File: src/rtl/coax_pkg.sv
// -----------------------------------------------------------------------------
// coax_pkg
// Shared types for the coax transceive sequencer: FSM state encoding, the
// transaction result codes reported on status, and the RX input mux helper.
// No ports (package).
// -----------------------------------------------------------------------------
package coax_pkg;

    typedef enum logic [2:0] {
        S_IDLE          = 3'd0,
        S_TX_WAIT       = 3'd1,
        S_TX            = 3'd2,
        S_TURNAROUND    = 3'd3,
        S_RESPONSE_WAIT = 3'd4,
        S_RECEIVE       = 3'd5,
        S_FINISH        = 3'd6
    } state_e;

    typedef enum logic [2:0] {
        STATUS_OK          = 3'd0,
        STATUS_NO_RESPONSE = 3'd1,
        STATUS_RX_ERROR    = 3'd2,
        STATUS_TX_FAULT    = 3'd3,
        STATUS_ABORTED     = 3'd4
    } status_e;

    // Line presented to the RX decoder: parked low while RX is disabled.
    function automatic logic rx_mux(input logic enable,
                                    input logic loopback,
                                    input logic tx_serial,
                                    input logic rx_serial);
        return enable & (loopback ? tx_serial : rx_serial);
    endfunction

endpackage

File: src/rtl/coax_oneshot_timer.sv
// -----------------------------------------------------------------------------
// coax_oneshot_timer
// Loadable one-shot down-counter shared by the sequencer's timed phases.
// A load of value N makes expired_o high during the Nth cycle after the load
// edge, so a client that acts on expired_o leaves its state on the Nth clock.
// expired_o stays high until the next load.
//
// Ports:
//   clk        system clock
//   reset      synchronous, active-high
//   load_i     load value_i (takes priority over counting)
//   value_i    timeout length in clocks
//   expired_o  timeout reached
// -----------------------------------------------------------------------------
module coax_oneshot_timer #(
    parameter int TIMER_WIDTH = 8
) (
    input  logic                   clk,
    input  logic                   reset,
    input  logic                   load_i,
    input  logic [TIMER_WIDTH-1:0] value_i,
    output logic                   expired_o
);

    localparam logic [TIMER_WIDTH-1:0] ONE = TIMER_WIDTH'(1);

    logic [TIMER_WIDTH-1:0] count_q, count_d;
    logic                   armed_q, armed_d;

    // N-1 is stored so that the zero check lands on the Nth clock.
    always_comb begin
        count_d = count_q;
        armed_d = armed_q;
        if (load_i) begin
            armed_d = 1'b1;
            count_d = (value_i == '0) ? '0 : value_i - ONE;
        end else if (armed_q && (count_q != '0)) begin
            count_d = count_q - ONE;
        end
    end

    always_ff @(posedge clk) begin
        if (reset) begin
            count_q <= '0;
            armed_q <= 1'b0;
        end else begin
            count_q <= count_d;
            armed_q <= armed_d;
        end
    end

    assign expired_o = armed_q && (count_q == '0);

endmodule

File: src/rtl/coax_transceive_sequencer.sv
// -----------------------------------------------------------------------------
// coax_transceive_sequencer
// Runs one half-duplex coax transaction: kick the buffered TX, blank RX while
// the line turns around, open RX for the response window, wait for the end of
// the response and report a result code. Owns the RX input mux and the RX
// flush pulse.
//
// Ports:
//   clk, reset       system clock, synchronous active-high reset
//   start            one-clock pulse, begin transaction (ignored while busy)
//   expect_response  sampled with start; 0 = finish after TX
//   loopback         sampled with start; RX fed from tx_serial
//   abort            one-clock pulse, cancel transaction
//   tx_start         one-clock pulse to coax_buffered_tx
//   tx_active        TX transmitting
//   tx_serial        TX line (loopback source)
//   rx_serial        synchronised coax RX line
//   rx_line          registered line into coax_buffered_rx
//   rx_reset         one-clock pulse, flush RX FIFO/decoder
//   rx_active        RX receiving
//   rx_error         RX error level
//   busy             state != IDLE
//   done             one-clock pulse at transaction end
//   status           result code, held until the next accepted start
//
// state           | meaning
// ----------------+------------------------------------------------------
// S_IDLE          | waiting for start
// S_TX_WAIT       | tx_start issued, waiting for tx_active (TX start timeout)
// S_TX            | transmitting; RX open only in loopback
// S_TURNAROUND    | RX blanked while the line rings down
// S_RESPONSE_WAIT | RX open, waiting for rx_active (response timeout)
// S_RECEIVE       | response in progress, collecting rx_error
// S_FINISH        | status final; done pulses on the way back to idle
// -----------------------------------------------------------------------------
module coax_transceive_sequencer
    import coax_pkg::*;
#(
    parameter int TURNAROUND_CLOCKS = 32,
    parameter int RESPONSE_TIMEOUT  = 224,
    parameter int TX_START_TIMEOUT  = 64,
    parameter int TIMER_WIDTH       = 8
) (
    input  logic       clk,
    input  logic       reset,
    input  logic       start,
    input  logic       expect_response,
    input  logic       loopback,
    input  logic       abort,
    output logic       tx_start,
    input  logic       tx_active,
    input  logic       tx_serial,
    input  logic       rx_serial,
    output logic       rx_line,
    output logic       rx_reset,
    input  logic       rx_active,
    input  logic       rx_error,
    output logic       busy,
    output logic       done,
    output logic [2:0] status
);

    localparam logic [TIMER_WIDTH-1:0] TURNAROUND_LOAD = TIMER_WIDTH'(TURNAROUND_CLOCKS);
    localparam logic [TIMER_WIDTH-1:0] RESPONSE_LOAD   = TIMER_WIDTH'(RESPONSE_TIMEOUT);
    localparam logic [TIMER_WIDTH-1:0] TX_START_LOAD   = TIMER_WIDTH'(TX_START_TIMEOUT);

    state_e  state_q, state_d;
    status_e status_q, status_d;

    logic expect_q, expect_d;
    logic loopback_q, loopback_d;
    logic seen_q, seen_d;
    logic rx_err_q, rx_err_d;
    logic rx_enable_q, rx_enable_d;
    logic rx_active_prev_q;
    logic tx_start_q, tx_start_d;
    logic rx_reset_q, rx_reset_d;
    logic done_q, done_d;
    logic rx_line_q, rx_line_d;

    logic                   timer_load;
    logic [TIMER_WIDTH-1:0] timer_value;
    logic                   timer_expired;
    logic                   rx_rise;

    coax_oneshot_timer #(
        .TIMER_WIDTH (TIMER_WIDTH)
    ) u_timer (
        .clk       (clk),
        .reset     (reset),
        .load_i    (timer_load),
        .value_i   (timer_value),
        .expired_o (timer_expired)
    );

    assign rx_rise = rx_active && !rx_active_prev_q;

    always_comb begin
        state_d     = state_q;
        status_d    = status_q;
        expect_d    = expect_q;
        loopback_d  = loopback_q;
        seen_d      = seen_q;
        rx_err_d    = rx_err_q;
        rx_enable_d = rx_enable_q;
        tx_start_d  = 1'b0;
        rx_reset_d  = 1'b0;
        done_d      = 1'b0;
        timer_load  = 1'b0;
        timer_value = '0;

        case (state_q)
            S_IDLE: begin
                rx_enable_d = 1'b0;
                if (start) begin
                    expect_d    = expect_response;
                    loopback_d  = loopback;
                    status_d    = STATUS_OK;
                    seen_d      = 1'b0;
                    rx_err_d    = 1'b0;
                    tx_start_d  = 1'b1;
                    rx_reset_d  = 1'b1;
                    timer_load  = 1'b1;
                    timer_value = TX_START_LOAD;
                    state_d     = S_TX_WAIT;
                end
            end

            S_TX_WAIT: begin
                if (tx_active) begin
                    rx_enable_d = loopback_q;
                    state_d     = S_TX;
                end else if (timer_expired) begin
                    status_d = STATUS_TX_FAULT;
                    state_d  = S_FINISH;
                end
            end

            S_TX: begin
                rx_enable_d = loopback_q;
                if (loopback_q && rx_rise) begin
                    seen_d = 1'b1;
                end
                if (!tx_active) begin
                    if (loopback_q) begin
                        // A response already under way (including one that
                        // starts on this very clock) is followed to its end.
                        if (rx_active) begin
                            state_d = S_RECEIVE;
                        end else begin
                            status_d = seen_q ? STATUS_OK : STATUS_NO_RESPONSE;
                            state_d  = S_FINISH;
                        end
                    end else if (!expect_q) begin
                        status_d    = STATUS_OK;
                        rx_enable_d = 1'b0;
                        state_d     = S_FINISH;
                    end else begin
                        rx_enable_d = 1'b0;
                        timer_load  = 1'b1;
                        timer_value = TURNAROUND_LOAD;
                        state_d     = S_TURNAROUND;
                    end
                end
            end

            S_TURNAROUND: begin
                rx_enable_d = 1'b0;
                if (timer_expired) begin
                    rx_enable_d = 1'b1;
                    timer_load  = 1'b1;
                    timer_value = RESPONSE_LOAD;
                    state_d     = S_RESPONSE_WAIT;
                end
            end

            S_RESPONSE_WAIT: begin
                if (rx_active) begin
                    state_d = S_RECEIVE;
                end else if (timer_expired) begin
                    status_d    = STATUS_NO_RESPONSE;
                    rx_enable_d = 1'b0;
                    state_d     = S_FINISH;
                end
            end

            S_RECEIVE: begin
                rx_err_d = rx_err_q || rx_error;
                if (!rx_active) begin
                    status_d = (rx_err_q || rx_error) ? STATUS_RX_ERROR : STATUS_OK;
                    state_d  = S_FINISH;
                end
            end

            S_FINISH: begin
                rx_enable_d = 1'b0;
                done_d      = 1'b1;
                state_d     = S_IDLE;
            end

            default: begin
                rx_enable_d = 1'b0;
                state_d     = S_IDLE;
            end
        endcase

        // Abort overrides every other decision, including a coincident expiry.
        if (abort && (state_q != S_IDLE) && (state_q != S_FINISH)) begin
            status_d    = STATUS_ABORTED;
            rx_enable_d = 1'b0;
            rx_reset_d  = 1'b1;
            timer_load  = 1'b0;
            state_d     = S_FINISH;
        end

        rx_line_d = rx_mux(rx_enable_d, loopback_d, tx_serial, rx_serial);
    end

    always_ff @(posedge clk) begin
        if (reset) begin
            state_q          <= S_IDLE;
            status_q         <= STATUS_OK;
            expect_q         <= 1'b0;
            loopback_q       <= 1'b0;
            seen_q           <= 1'b0;
            rx_err_q         <= 1'b0;
            rx_enable_q      <= 1'b0;
            rx_active_prev_q <= 1'b0;
            tx_start_q       <= 1'b0;
            rx_reset_q       <= 1'b0;
            done_q           <= 1'b0;
            rx_line_q        <= 1'b0;
        end else begin
            state_q          <= state_d;
            status_q         <= status_d;
            expect_q         <= expect_d;
            loopback_q       <= loopback_d;
            seen_q           <= seen_d;
            rx_err_q         <= rx_err_d;
            rx_enable_q      <= rx_enable_d;
            rx_active_prev_q <= rx_active;
            tx_start_q       <= tx_start_d;
            rx_reset_q       <= rx_reset_d;
            done_q           <= done_d;
            rx_line_q        <= rx_line_d;
        end
    end

    assign tx_start = tx_start_q;
    assign rx_reset = rx_reset_q;
    assign done     = done_q;
    assign rx_line  = rx_line_q;
    assign busy     = (state_q != S_IDLE);
    assign status   = status_q;

endmodule
File: config.mk
export PLATFORM = ihp-sg13g2
export DESIGN_NAME = coax_transceive_sequencer
export DESIGN_NICKNAME = d
export VERILOG_FILES = /design/src/rtl/coax_pkg.sv /design/src/rtl/coax_oneshot_timer.sv /design/src/rtl/coax_transceive_sequencer.sv
export SDC_FILE = /design/constraint.sdc
export NUM_CORES = 1
export LEC_CHECK = 0
export ABC_AREA = 1
export ABC_CLOCK_PERIOD_IN_PS = 1400
export BUFFER_PORTS_ARGS = -buffer_cell sg13g2_buf_2
export CORE_MARGIN = 25
export CORE_UTILIZATION = 35
export DETAILED_ROUTE_END_ITERATION = 6
export PLACE_DENSITY_LB_ADDON = 0.15
export SKIP_LAST_GASP = 1
export SLEW_MARGIN = 20
export SYNTH_ARGS = -nofsm -noshare
export SYNTH_HDL_FRONTEND = slang
export SYNTH_SLANG_ARGS = --single-unit
File: constraint.sdc
create_clock -name clk -period 1.4 [get_ports clk]
set_clock_uncertainty 0.05 [all_clocks]
set_input_delay 0.07 -clock clk [delete_from_list [all_inputs] [get_ports clk]]
set_output_delay 0.07 -clock clk [all_outputs]
set_load 0.1 [all_outputs]
==> metrics list, run 1 <==
- After layout, the minimum clock period comes to around 1300 ps.
- Endpoint of the lowest-slack register-to-register path: rx_line
- Worst setup EP type: flip-flop
* Max-fanout violation count: 0
* Sequential cell area fraction in the yosys report: between 40% and 50%
* Area growth, synth to finish: 23.68%
* Post-detailed-route wirelength per cell: 18.61 µm
- For this run, the number of Yosys warnings is 1.
- The total overflow left after global routing is 0.
- IR analysis of the VDD net gives a maximum drop of 6.440 mV.
* Total via count in the routed design: 1393
- Number of design rule violations left after detail routing: 0
* Y dimension of the die: about 140 µm
- First-pass GRT wire length: 8.085 mm
- Crit Reg-Reg Startpoint: state_q[2]
- Vias per inst: 5.121
- Max-cap violations in this run came to 0.
* Post-CTS clock slew at the launch and capture registers of the worst setup and hold paths: about 50 ps
- TritonCTS built the clock tree.
* Reg area: between 1000 and 1500 µm²
- Final Non-Filler Cells: 272
* Arr. time, crit path: 1310 ps
* Maximum buffer depth of the clock tree: 2
- Summing internal, switching and leakage power gives 0.003213 W.
- Share of post-route cells with drive strength above 1: 16.54%
* Area of the core region: 7225 µm²
* Hold-critical path endpoint: expect_q
* DRT Wirelength: 5.063 mm
- For this run, the detailed router's first-pass iteration total came to 4.
- The floorplan step set the die width to 137.7 µm.
- Worst hold stages: 3
- Clock latency of the later-clocked register in the worst-skew pair: 200 ps
- The die covers between 15000 and 20000 µm².
* Area contributors post-synth: sg13g2_dfrbpq_1, sg13g2_nor2_1, sg13g2_a21oi_1
* Cell variety after synth: 24
* Worst hold path type: input port to flip-flop
- Global router's overall resource usage: 3.786%
- Power Dens Cells: 966.1 nW/µm²
* Final count of pins violating max slew: 0
* Syn_area_per_cell: roughly 13 µm²
- For the pin with the worst max-slew slack, the measured transition is 215.8 ps.
- Number of top-level pins: 19
- The share of synthesized area in the top cell type comes to a little under half.
- STA puts the critical path data required time at 1440 ps.
* Final period utilization: 90.82%
- Among all flip-flop cells after synthesis, the most frequent one is sg13g2_dfrbpq_1.
* Number of cells produced by synthesis: 202
* Type of origin of the critical path: flip-flop
* Initial DRC Count: 38
- In the final layout, the multi-input gates occupy between 1000 and 1500 µm².
* Clock tree sinks: 25
- Clock tree synthesis selected as its root buffer the cell sg13g2_buf_4.
- # Taps: 0
- Port buffer count: 18
- Counting flops and latches in the post-synthesis netlist gives 25.
- Setup repair after global routing could not meet its margin everywhere.
- In this run the register-to-register setup slack is 130 ps.
- The congestion estimate from routability-driven global placement came to approximately 0.47.
* Row count: 22
* Netlist area before placement: 2689 µm²
- Counting instances in the post-synthesis netlist gives the leading cell types as sg13g2_nor2_1, sg13g2_nand2_1, sg13g2_inv_1.
- Status: finished clean
- H-Tree Depth: 2
- Starting utilization of the core area: 37.22%
- ANT cells: 0
- In this run the most critical hold path is launched from expect_response.
- Fillcell total: 474
* Final Net Count: 282
- Number of global-route vias before repair: 1446
* Worst relative slew slack: 91.39%
* Max Freq: 786.5 MHz
- Placed cell count: 259
* Kind of critical path: flip-flop to flip-flop
- The count of nets left with antenna violations once routing finished came out at 0.
* Post-DP HPWL: 4.127 mm
- The biggest area contributor in the post-synthesis netlist is sg13g2_dfrbpq_1.
- Pin count of the biggest net entering global routing: 8
* Largest fanout on the critical path: 4
- Number of CTS-inserted buffers: 5
* Worst-case reg-to-reg path depth: 10
* Count leader, synth: sg13g2_nor2_1
* Final Hold Fails: 0
- The initial antenna violation count came to 0.
- Setup violations remaining at the end of the flow were counted as 0.
- Summed over all cells, the static leakage comes to 251.2 nW.
==> sequential cells by signal, indices dropped and copies added, names as in the netlist <==
name and flops:
rx_active_prev_q 1, rx_enable_q 1, u_timer.count_q 8, done 1
rx_reset 1, state_q 3, tx_start 1, rx_err_q 1
status 3, loopback_q 1, seen_q 1, u_timer.armed_q 1
rx_line 1, expect_q 1
==> cell families (layout without fill, tap and decap cells) <==
| family | Yosys count | count (layout) | share of synthesized area (%) |
|---|---|---|---|
| buf+inv | 32 | 78 | 6.950 |
| xor+xnor | 4 | 4 | 2.159 |
| compound gates | 36 | 36 | 12.62 |
| other cells | 1 | 25 | 0.2699 |
| flops | 25 | 25 | 45.55 |
| simple gates | 103 | 103 | 31.78 |
| mux | 1 | 1 | 0.6748 |
==> power by group <==
part           total (W)  switching [W]  internal, W
Sequential       0.00138       0.000103      0.00128
Clock           0.000297       0.000158     0.000139
Combinational    0.00154       0.000969     0.000568
==> per-stage QoR <==
step                setup slack, ps  area, µm²  hold WS [ps]  setup TNS (ps)  utilization (%)
floorplan                     20.21       2865         136.1               0                -
global placement              23.28       3137         213.7               0            43.42
detailed placement            36.67       3137         215.7               0            43.42
CTS                           18.34       3242         36.38               0            44.88
global route                 -11.73       3326         27.63          -11.73            46.03
finish                        128.5       3326         49.24               0            46.03
==> placed cells by master, fill, tap and decap left out <==
| cell | count |
|---|---|
| sg13g2_inv_2 | 5 |
| sg13g2_nor2b_1 | 5 |
| sg13g2_tiehi | 25 |
| sg13g2_dfrbpq_2 | 2 |
| sg13g2_nand2b_1 | 2 |
| sg13g2_nor2_1 | 32 |
| sg13g2_dfrbpq_1 | 23 |
| sg13g2_dlygate4sd3_1 | 1 |
| sg13g2_nor3_2 | 2 |
| sg13g2_nand2_2 | 4 |
| sg13g2_nor4_1 | 1 |
| sg13g2_buf_1 | 18 |
| sg13g2_nand2_1 | 26 |
| sg13g2_a21oi_1 | 22 |
| sg13g2_nand4_1 | 4 |
| sg13g2_buf_4 | 7 |
| sg13g2_buf_2 | 19 |
| sg13g2_a22oi_1 | 1 |
| sg13g2_a21o_1 | 3 |
| sg13g2_mux2_1 | 1 |
| sg13g2_nor2_2 | 5 |
| sg13g2_o21ai_1 | 10 |
| sg13g2_nand3_1 | 12 |
| sg13g2_buf_8 | 1 |
| sg13g2_inv_1 | 27 |
| sg13g2_xnor2_1 | 4 |
| sg13g2_nor3_1 | 9 |
| sg13g2_nand3b_1 | 1 |
==> layout make-up <==
| cell class | count | area share, % |
|---|---|---|
| inverters | 29 | 5.019 |
| clock buffers | 5 | 2.182 |
| clock inverters | 3 | 0.4910 |
| multi-input cells | 144 | 38.73 |
| flip-flops and latches | 25 | 36.93 |
| tie cells | 25 | 5.456 |
| repair buffers | 41 | 11.18 |
==> worst max-delay path: stages, from the launching register on <==
cell,delay [ps]
sg13g2_dfrbpq_2,210
sg13g2_inv_1,60
sg13g2_nand2_1,70
sg13g2_nor2_1,100
sg13g2_inv_2,70
sg13g2_nor2_2,110
sg13g2_buf_8,100
sg13g2_nor2_1,30
sg13g2_a21oi_1,100
sg13g2_mux2_1,180
sg13g2_nor2b_1,70
==> layer usage <==
| metal | track usage (%) | vias up | wire length (µm) |
|---|---|---|---|
| Metal3 | 6.685 | 14 | 2465 |
| Metal5 | 0 | - | 0 |
| Metal1 | - | 790 | - |
| Metal4 | 0 | 0 | 88 |
| Metal2 | 8.651 | 589 | 2509 |
==> worst max path at each step <==
stage / start / to / slack (ps) / cells after the start
3_5_place_dp: state_q[2] / u_timer.count_q[5] / 40 / 12
4_1_cts: state_q[2] / u_timer.count_q[5] / 20 / 12
3_3_place_gp: state_q[2] / u_timer.count_q[5] / 20 / 12
5_1_grt: state_q[1] / u_timer.count_q[5] / -10 / 11
2_1_floorplan: state_q[0] / u_timer.count_q[5] / 20 / 11
6_report: state_q[2] / rx_line / 130 / 10
==> what timing repair did <==
item	CTS	global route
endpoints found under the hold margin	3	0
resized for setup	0	7
hold buffers	1	0
setup buffers	0	5
setup endpoints to repair	0	15
Note: power is estimated with default switching activity, not from simulation.
==> run 2: changes to the inputs <==
--- a/config.mk
+++ b/config.mk
@@ -13,4 +13,5 @@
 export DETAILED_ROUTE_END_ITERATION = 6
 export PLACE_DENSITY_LB_ADDON = 0.15
+export SETUP_SLACK_MARGIN = 0.5
 export SKIP_LAST_GASP = 1
 export SLEW_MARGIN = 20
--- a/constraint.sdc
+++ b/constraint.sdc
@@ -3,3 +3,3 @@
 set_input_delay 0.07 -clock clk [delete_from_list [all_inputs] [get_ports clk]]
 set_output_delay 0.07 -clock clk [all_outputs]
-set_load 0.1 [all_outputs]
+set_load 0.01 [all_outputs]
==> metrics list, run 2 (synthesis results as in run 1) <==
* Status: finished clean
- The first detailed-routing pass took 4 iterations.
* Critical Path RT: 1430 ps
- The worst path meets setup with around 100 ps of slack.
- Kind of critical path: flip-flop to flip-flop
* Pin count of the biggest net entering global routing: 9
- The largest single stage delay on the critical path is 200 ps.
* Vias per inst: 5.178
- Final Hold Fails: 0
- Global routing consumed, over all layers together, 4.013% of the routing resources.
* Fillcell total: around 430
- The via count of the first global-routing pass came to roughly 1.6k.
* Number of CTS-inserted buffers: 5
* Clock tree sinks: 25
- After legalization and detailed placement, the total HPWL measured just over 4 mm.
- Reg area: 1237 µm²
- IR drop worst, VDD: 6.947 mV
* Setup slack of the worst register-to-register path: 100 ps
- Final count of pins violating max slew: 0
- Subtracting the final worst setup slack from the clock period gives roughly 1300 ps.
* Final total negative setup slack: 0 ps
* Max Freq: between 700 and 800 MHz
- After detailed routing, the number of remaining DRC violations is 0.
- Once the floorplan was initialized, standard cells occupied 37.22% of the core.
* Final period utilization: between 90% and 100%
- Data on the critical path arrives at its endpoint at 1330 ps.
* Power Dens Cells: 918.7 nW/µm²
- Area growth, synth to finish: 36.71%
- Final Net Count: 308
- In the final layout, the multi-input gates occupy between 1000 and 1500 µm².
- Of all nets on the critical path, the largest fanout is 2.
- The count of nets left with antenna violations once routing finished came out at 0.
- The max-fanout violation count came to 0.
- Row count: 22
- Area of the core region: 7225 µm²
- Initial DRC Count: 95
- After detailed routing, the average wire length per cell comes to approximately 19 µm.
* Worst relative slew slack: 91.64%
- The design received a total of 0 well taps at floorplan.
- After routing the design area is between 3000 and 4000 µm².
* Die width: 137.7 µm
- Flip-flop count of the largest register after layout: 8
- Cell chosen for the clock root: sg13g2_buf_4
- Cells with a size suffix above 1 make up 27.52% of the layout.
- 19 I/O pins were placed.
- Max-Cap Viols: 0
* Global placement routability congestion: 0.4830
* Worst Min Path Start: loopback
- The die is 137.7 µm tall.
* Total via count in the routed design: 1543
- RSZ-0062 raised after global routing: yes
* Most flops, register: u_timer.count_q
* Total die area: 18950 µm²
- Clock tree from TritonCTS: built
- Port buffer count: 18
- The number of antenna diodes in the final layout is 0.
- Static leakage: roughly 240 nW
* Commonest non-fill, non-tap cell in the layout: sg13g2_buf_1
* Maximum buffer depth of the clock tree: 2
* Cell Chain, Critical Path: nor2_2 > nand3_1 > buf_1 > buf_1 > buf_1 > buf_1 > buf_1 > buf_1 > buf_1 > o21ai_1 > a21o_1 > nor3_1
- Worst setup EP type: flip-flop
- DRT Wirelength: 5.553 mm
- Type of origin of the critical path: flip-flop
- Dpl ws: 37.00 ps
* Post-layout power: 0.003377 W
- Crit Reg-Reg Startpoint: u_timer.count_q[3]
* Final Non-Filler Cells: ~300
* Transition time at the pin with the least slew margin: about 210 ps
- The initial antenna violation count is 0.
- The slowest stage of the critical path belongs to the cell sg13g2_dfrbpq_2.
- H-Tree Depth: 2
* Clock latency of the later-clocked register in the worst-skew pair: around 200 ps
- Counting stages on the worst path, the most repeated cell is sg13g2_buf_1.
- Total congestion overflow after global routing: 0
- Setup violations remaining at the end of the flow were counted as 0.
- Start point of the critical path: u_timer.count_q[3]
- Placed cell count: 252
- Placed cell area: between 3000 and 4000 µm²
- Worst hold path type: input port to flip-flop
- Most used cells in the layout excluding fill and tap cells: sg13g2_buf_1, sg13g2_nor2_1, sg13g2_tiehi, sg13g2_inv_1, sg13g2_buf_2
- The first global-routing pass estimated ~8.7 mm of wire.
* Post-CTS clock slew at the launch and capture registers of the worst setup and hold paths: 50 ps
run 2: cell types whose count changed in the layout (fill, tap and decap cells not counted), sizes merged:
cell	change
buf	+26
run 2: area by class of cell:
class                   count  share of cell area [%]
repair buffers             67                   15.79
multi-input cells         144                   38.15
clock buffers               5                   1.974
inverters                  29                   5.035
flip-flops and latches     25                   33.66
tie cells                  25                   4.936
clock inverters             3                  0.4442
run 2: report_power, final:
part	internal [W]	switching (W)	total, W
logic	0.000763	0.000922	0.00168
clock network	0.000139	0.000159	0.000298
registers	0.00129	0.000106	0.00139
total	0.00219	0.00119	0.00338
run 2: path summary, 6_finish.rpt:
path | cells past startpoint | end
min | 3 | loopback_q
max | 12 | u_timer.count_q[6]
max reg2reg | 12 | u_timer.count_q[6]
min reg2reg | 2 | status[1]
run 2: routing by layer:
metal / GRT usage, % / vias to the layer above / wire (µm)
Metal2: 8.839 / 667 / 2615
Metal4: 0 / 0 / 168
Metal3: 7.342 / 31 / 2768
Metal5: 0 / - / 0
Metal1: - / 845 / -
run 2: what timing repair did:
action	CTS	global route
setup buffers	25	12
hold buffers	1	0
pin swaps	12	11
setup endpoints to repair	23	24
hold endpoints to repair	4	0
gates resized for setup	17	12
gates cloned	0	0
run 2: worst max-delay path, delay by kind of cell, from the launching register on:
family / cells / cell delay (ps)
AOI/OAI and AO/OA: 2 / 210
and+or+nand+nor: 3 / 220
buffers and inverters: 7 / 520
DFF: 1 / 200
run 2: stage by stage:
step,utilization [%],hold WS [ps]
3_3_place_gp,43.72,206.8
5_1_grt,50.88,26.55
3_5_place_dp,43.72,193.3
4_1_cts,48.79,15.29
2_1_floorplan,-,136.1
6_report,50.88,26.48
==> run 3: changes to the inputs <==
ABC_AREA = 0   (was 1)
BUFFER_PORTS_ARGS = default   (was -buffer_cell sg13g2_buf_2)
CORE_MARGIN = 20   (was 25)
DONT_BUFFER_PORTS = 1   (was default)
==> metrics list, run 3 <==
- The floorplan has 22 rows.
- Metal4 Wirelength: roughly 290 µm
- Measured in cells, the most critical reg-to-reg path has a length of 7.
- Area of the core region: 7425 µm²
* Commonest non-fill, non-tap cell in the layout: sg13g2_buf_1
- Power Dens Cells: 889.2 nW/µm²
- Max-cap violations in this run came to 0.
- For this run, global-route usage on Metal4 was measured as 0%.
* Arr. time, crit path: 1240 ps
- Count of state elements after synthesis: 25
- TritonCTS built the clock tree.
* Number of CTS-inserted buffers: 5
- In the post-route analysis, the smallest setup slack over all paths is 162.7 ps.
* Slowest CP cell: sg13g2_and4_2
* Cell chosen for the clock root: sg13g2_buf_4
- Vias per inst: about 6
- Initial DRC Count: 114
- Count leader, synth: sg13g2_a21oi_1
- Global router's overall resource usage: roughly 5.2%
* Most flops, register: u_timer.count_q
- Walking the worst path, the cells encountered are nor3_2 > buf_2 > and4_2 > nand3_1 > and2_2 > buf_1 > a21oi_1.
* Static leakage: between 200 and 250 nW
- After clock tree synthesis, the clock-pin slew on the worst setup and hold paths is approximately 50 ps.
- Summed over all nets, the half-perimeter wirelength after detailed placement is between 4 and 5 mm.
* Metal2 layer usage reported by global route: between 10 and 15%
- Dividing the synthesized area by the synthesized cell count gives 14.69 µm².
* Die width: roughly 130 µm
* Worst relative slew slack: a little over four fifths
- Share of post-route cells with drive strength above 1: a little under a quarter
- The number of antenna diodes in the final layout is 0.
- Flip-flop count of the largest register after layout: 8
- The clock passes through at most 2 buffers.
- Entering global routing, the biggest net connects 19 pins.
- Area contributors post-synth: sg13g2_dfrbpq_1, sg13g2_a21oi_1, sg13g2_nand2_1
* Initial antenna violation count: 0
- Number of top-level pins: 19
* Critical Path RT: 1410 ps
* Final Hold Fails: 0
- The number of pins exceeding their max-slew limit in the final report came to 0.
- Synth cell count leaders: sg13g2_a21oi_1, sg13g2_dfrbpq_1, sg13g2_nand2_1
- Before antenna repair, the detailed router went through 4 iterations.
- In the synthesized netlist, the number of instances is 191.
- Final Net Count: around 270
- The min-delay analysis places its worst path in the category input port to flip-flop.
- First-pass GRT wire length: ~9.6 mm
- Final period demand of the worst path: 1237 ps
- The flow inserted 0 tap cells.
* Worst hold stages: 2
- In this run the vertical extent of the chip is about 130 µm.
- Clock tree sinks: 25
- RSZ-0062 raised after global routing: yes
- The synthesized netlist occupies a cell area of between 2000 and 3000 µm².
- Remaining antenna violation count: 0
* Cell variety after synth: 28
- Max Freq: ~800 MHz
* Port buffer count: 0
- The layout has 466 filler cells.
- Number of global-route vias before repair: approximately 1.6k
- Transition time at the pin with the least slew margin: 412.0 ps
- Summed over all nets, wire length on Metal3 after detailed routing comes to 2.755 mm.
- H-Tree Depth: 2
* Sequential cell area fraction in the yosys report: 43.66%
- Total die area: between 15000 and 20000 µm²
- Dpl ws: 91.78 ps
- From synthesis to final layout, the design area changed by 29.37%.
- At the end of routability-driven placement, the weighted congestion stood at 0.4968.
- Largest fanout on the critical path: 5
* Area share of the leading cell type in the synthesized netlist: 43.66%
- After layout, the worst path uses 88.38% of the clock period.
- DRT Wirelength: just over 6 mm
- Once layout is done, the placed cells without fillers occupy 3629 µm².
- Type of origin of the critical path: flip-flop
- For this run, the slowest stage of the critical path takes 220 ps.
* Placed cell area: 3068 µm²
- Status: finished with violations
- The routed layout has approximately 1.6k vias.
- For this run, the number of Yosys warnings is 1.
* Dominant cell type by area after synthesis: sg13g2_dfrbpq_1
- Dividing the detail-routed wire length by the instance count gives 23.00 µm.
- The worst setup path is captured at a flip-flop.
- After detailed routing, the number of remaining DRC violations is 0.
* Violations in the final reports: max-fanout violations
* Kind of critical path: flip-flop to flip-flop
- Once layout is complete, the utilization of the core stands at 48.88%.
- The detailed router put a total of 3.004 mm of wire on Metal2.
- Max-fanout violation count: 1
* Metal3 routing resource usage after global routing: ~8.6%
- The global routing stage identified its most utilized layer as Metal2.
- Setup violations remaining at the end of the flow were counted as 0.
- The library cells used most frequently in the layout, excluding fill and tap cells, are sg13g2_buf_1, sg13g2_tiehi, sg13g2_a21oi_1, sg13g2_dfrbpq_1, sg13g2_buf_2.
- Adding up every negative setup slack in the final design gives 0 ps.
- Starting utilization of the core area: 37.78%
* IR drop worst, VDD: 5.875 mV
- Most used DFF post-synth: sg13g2_dfrbpq_1
- Clock latency of the later-clocked register in the worst-skew pair: 200 ps
- Total congestion overflow after global routing: 0
run 3: final cells by class:
class,count,area [µm²],area share [%]
tie,25,181.4,5.000
clock inverter,3,16.33,0.4500
clock buffer,5,72.58,2.000
multi-input combinational,145,1579,43.50
timing repair buffer,50,479.0,13.20
inverter,10,61.69,1.700
sequential,25,1239,34.15
run 3: cells by family (layout without fill, tap and decap cells):
family          count (synthesis)  after routing  synth area share [%]
simple gates                   86             86                 28.14
compound gates                 50             50                 18.11
flops                          25             25                 43.66
other cells                     1             25                0.2587
xor+xnor                        5              5                 2.587
mux                             4              4                 2.587
buf+inv                        20             68                 4.657
run 3: path summary, 6_finish.rpt:
kind                            slack (ps)            endpoint          startpoint
worst min-delay path                     2  u_timer.count_q[5]               start
worst max register to register         160  u_timer.count_q[0]  u_timer.count_q[4]
worst max-delay path                   160  u_timer.count_q[0]  u_timer.count_q[4]
worst min register to register         250            expect_q            expect_q
run 3: where the power goes:
group,switching (W),internal (W)
logic,0.000804,0.000767
clock network,0.000157,0.000138
registers,0.000125,0.00124
run 3: critical path, delay by kind of cell, from the launching register on:
kind	cells	cell delay, ps
AOI/OAI and AO/OA	1	60
buffers and inverters	2	180
DFF	1	210
and+or+nand+nor	4	590
run 3: through the flow:
| stage | hold slack (ps) | total power [W] | instances |
|---|---|---|---|
| after detailed placement | 88.18 | 0.002507 | 226 |
| after floorplan | 118.9 | 0.002231 | 215 |
| after global routing | 5.022 | 0.003427 | 263 |
| after global placement | 83.73 | 0.002506 | 226 |
| final | 2.216 | 0.003227 | 263 |
| after CTS | -129.8 | 0.003099 | 256 |
run 3: timing repair:
item,CTS,global route
endpoints found under the hold margin,17,16
setup buffers,21,4
resized for setup,34,15
hold buffers,1,3
pin swaps,13,8
setup endpoints to repair,23,24
run 3: layer usage:
layer,vias to the layer above,share of wire [%]
Metal5,-,0
Metal4,0,4.8
Metal3,45,46
Metal2,706,50
Metal1,815,-
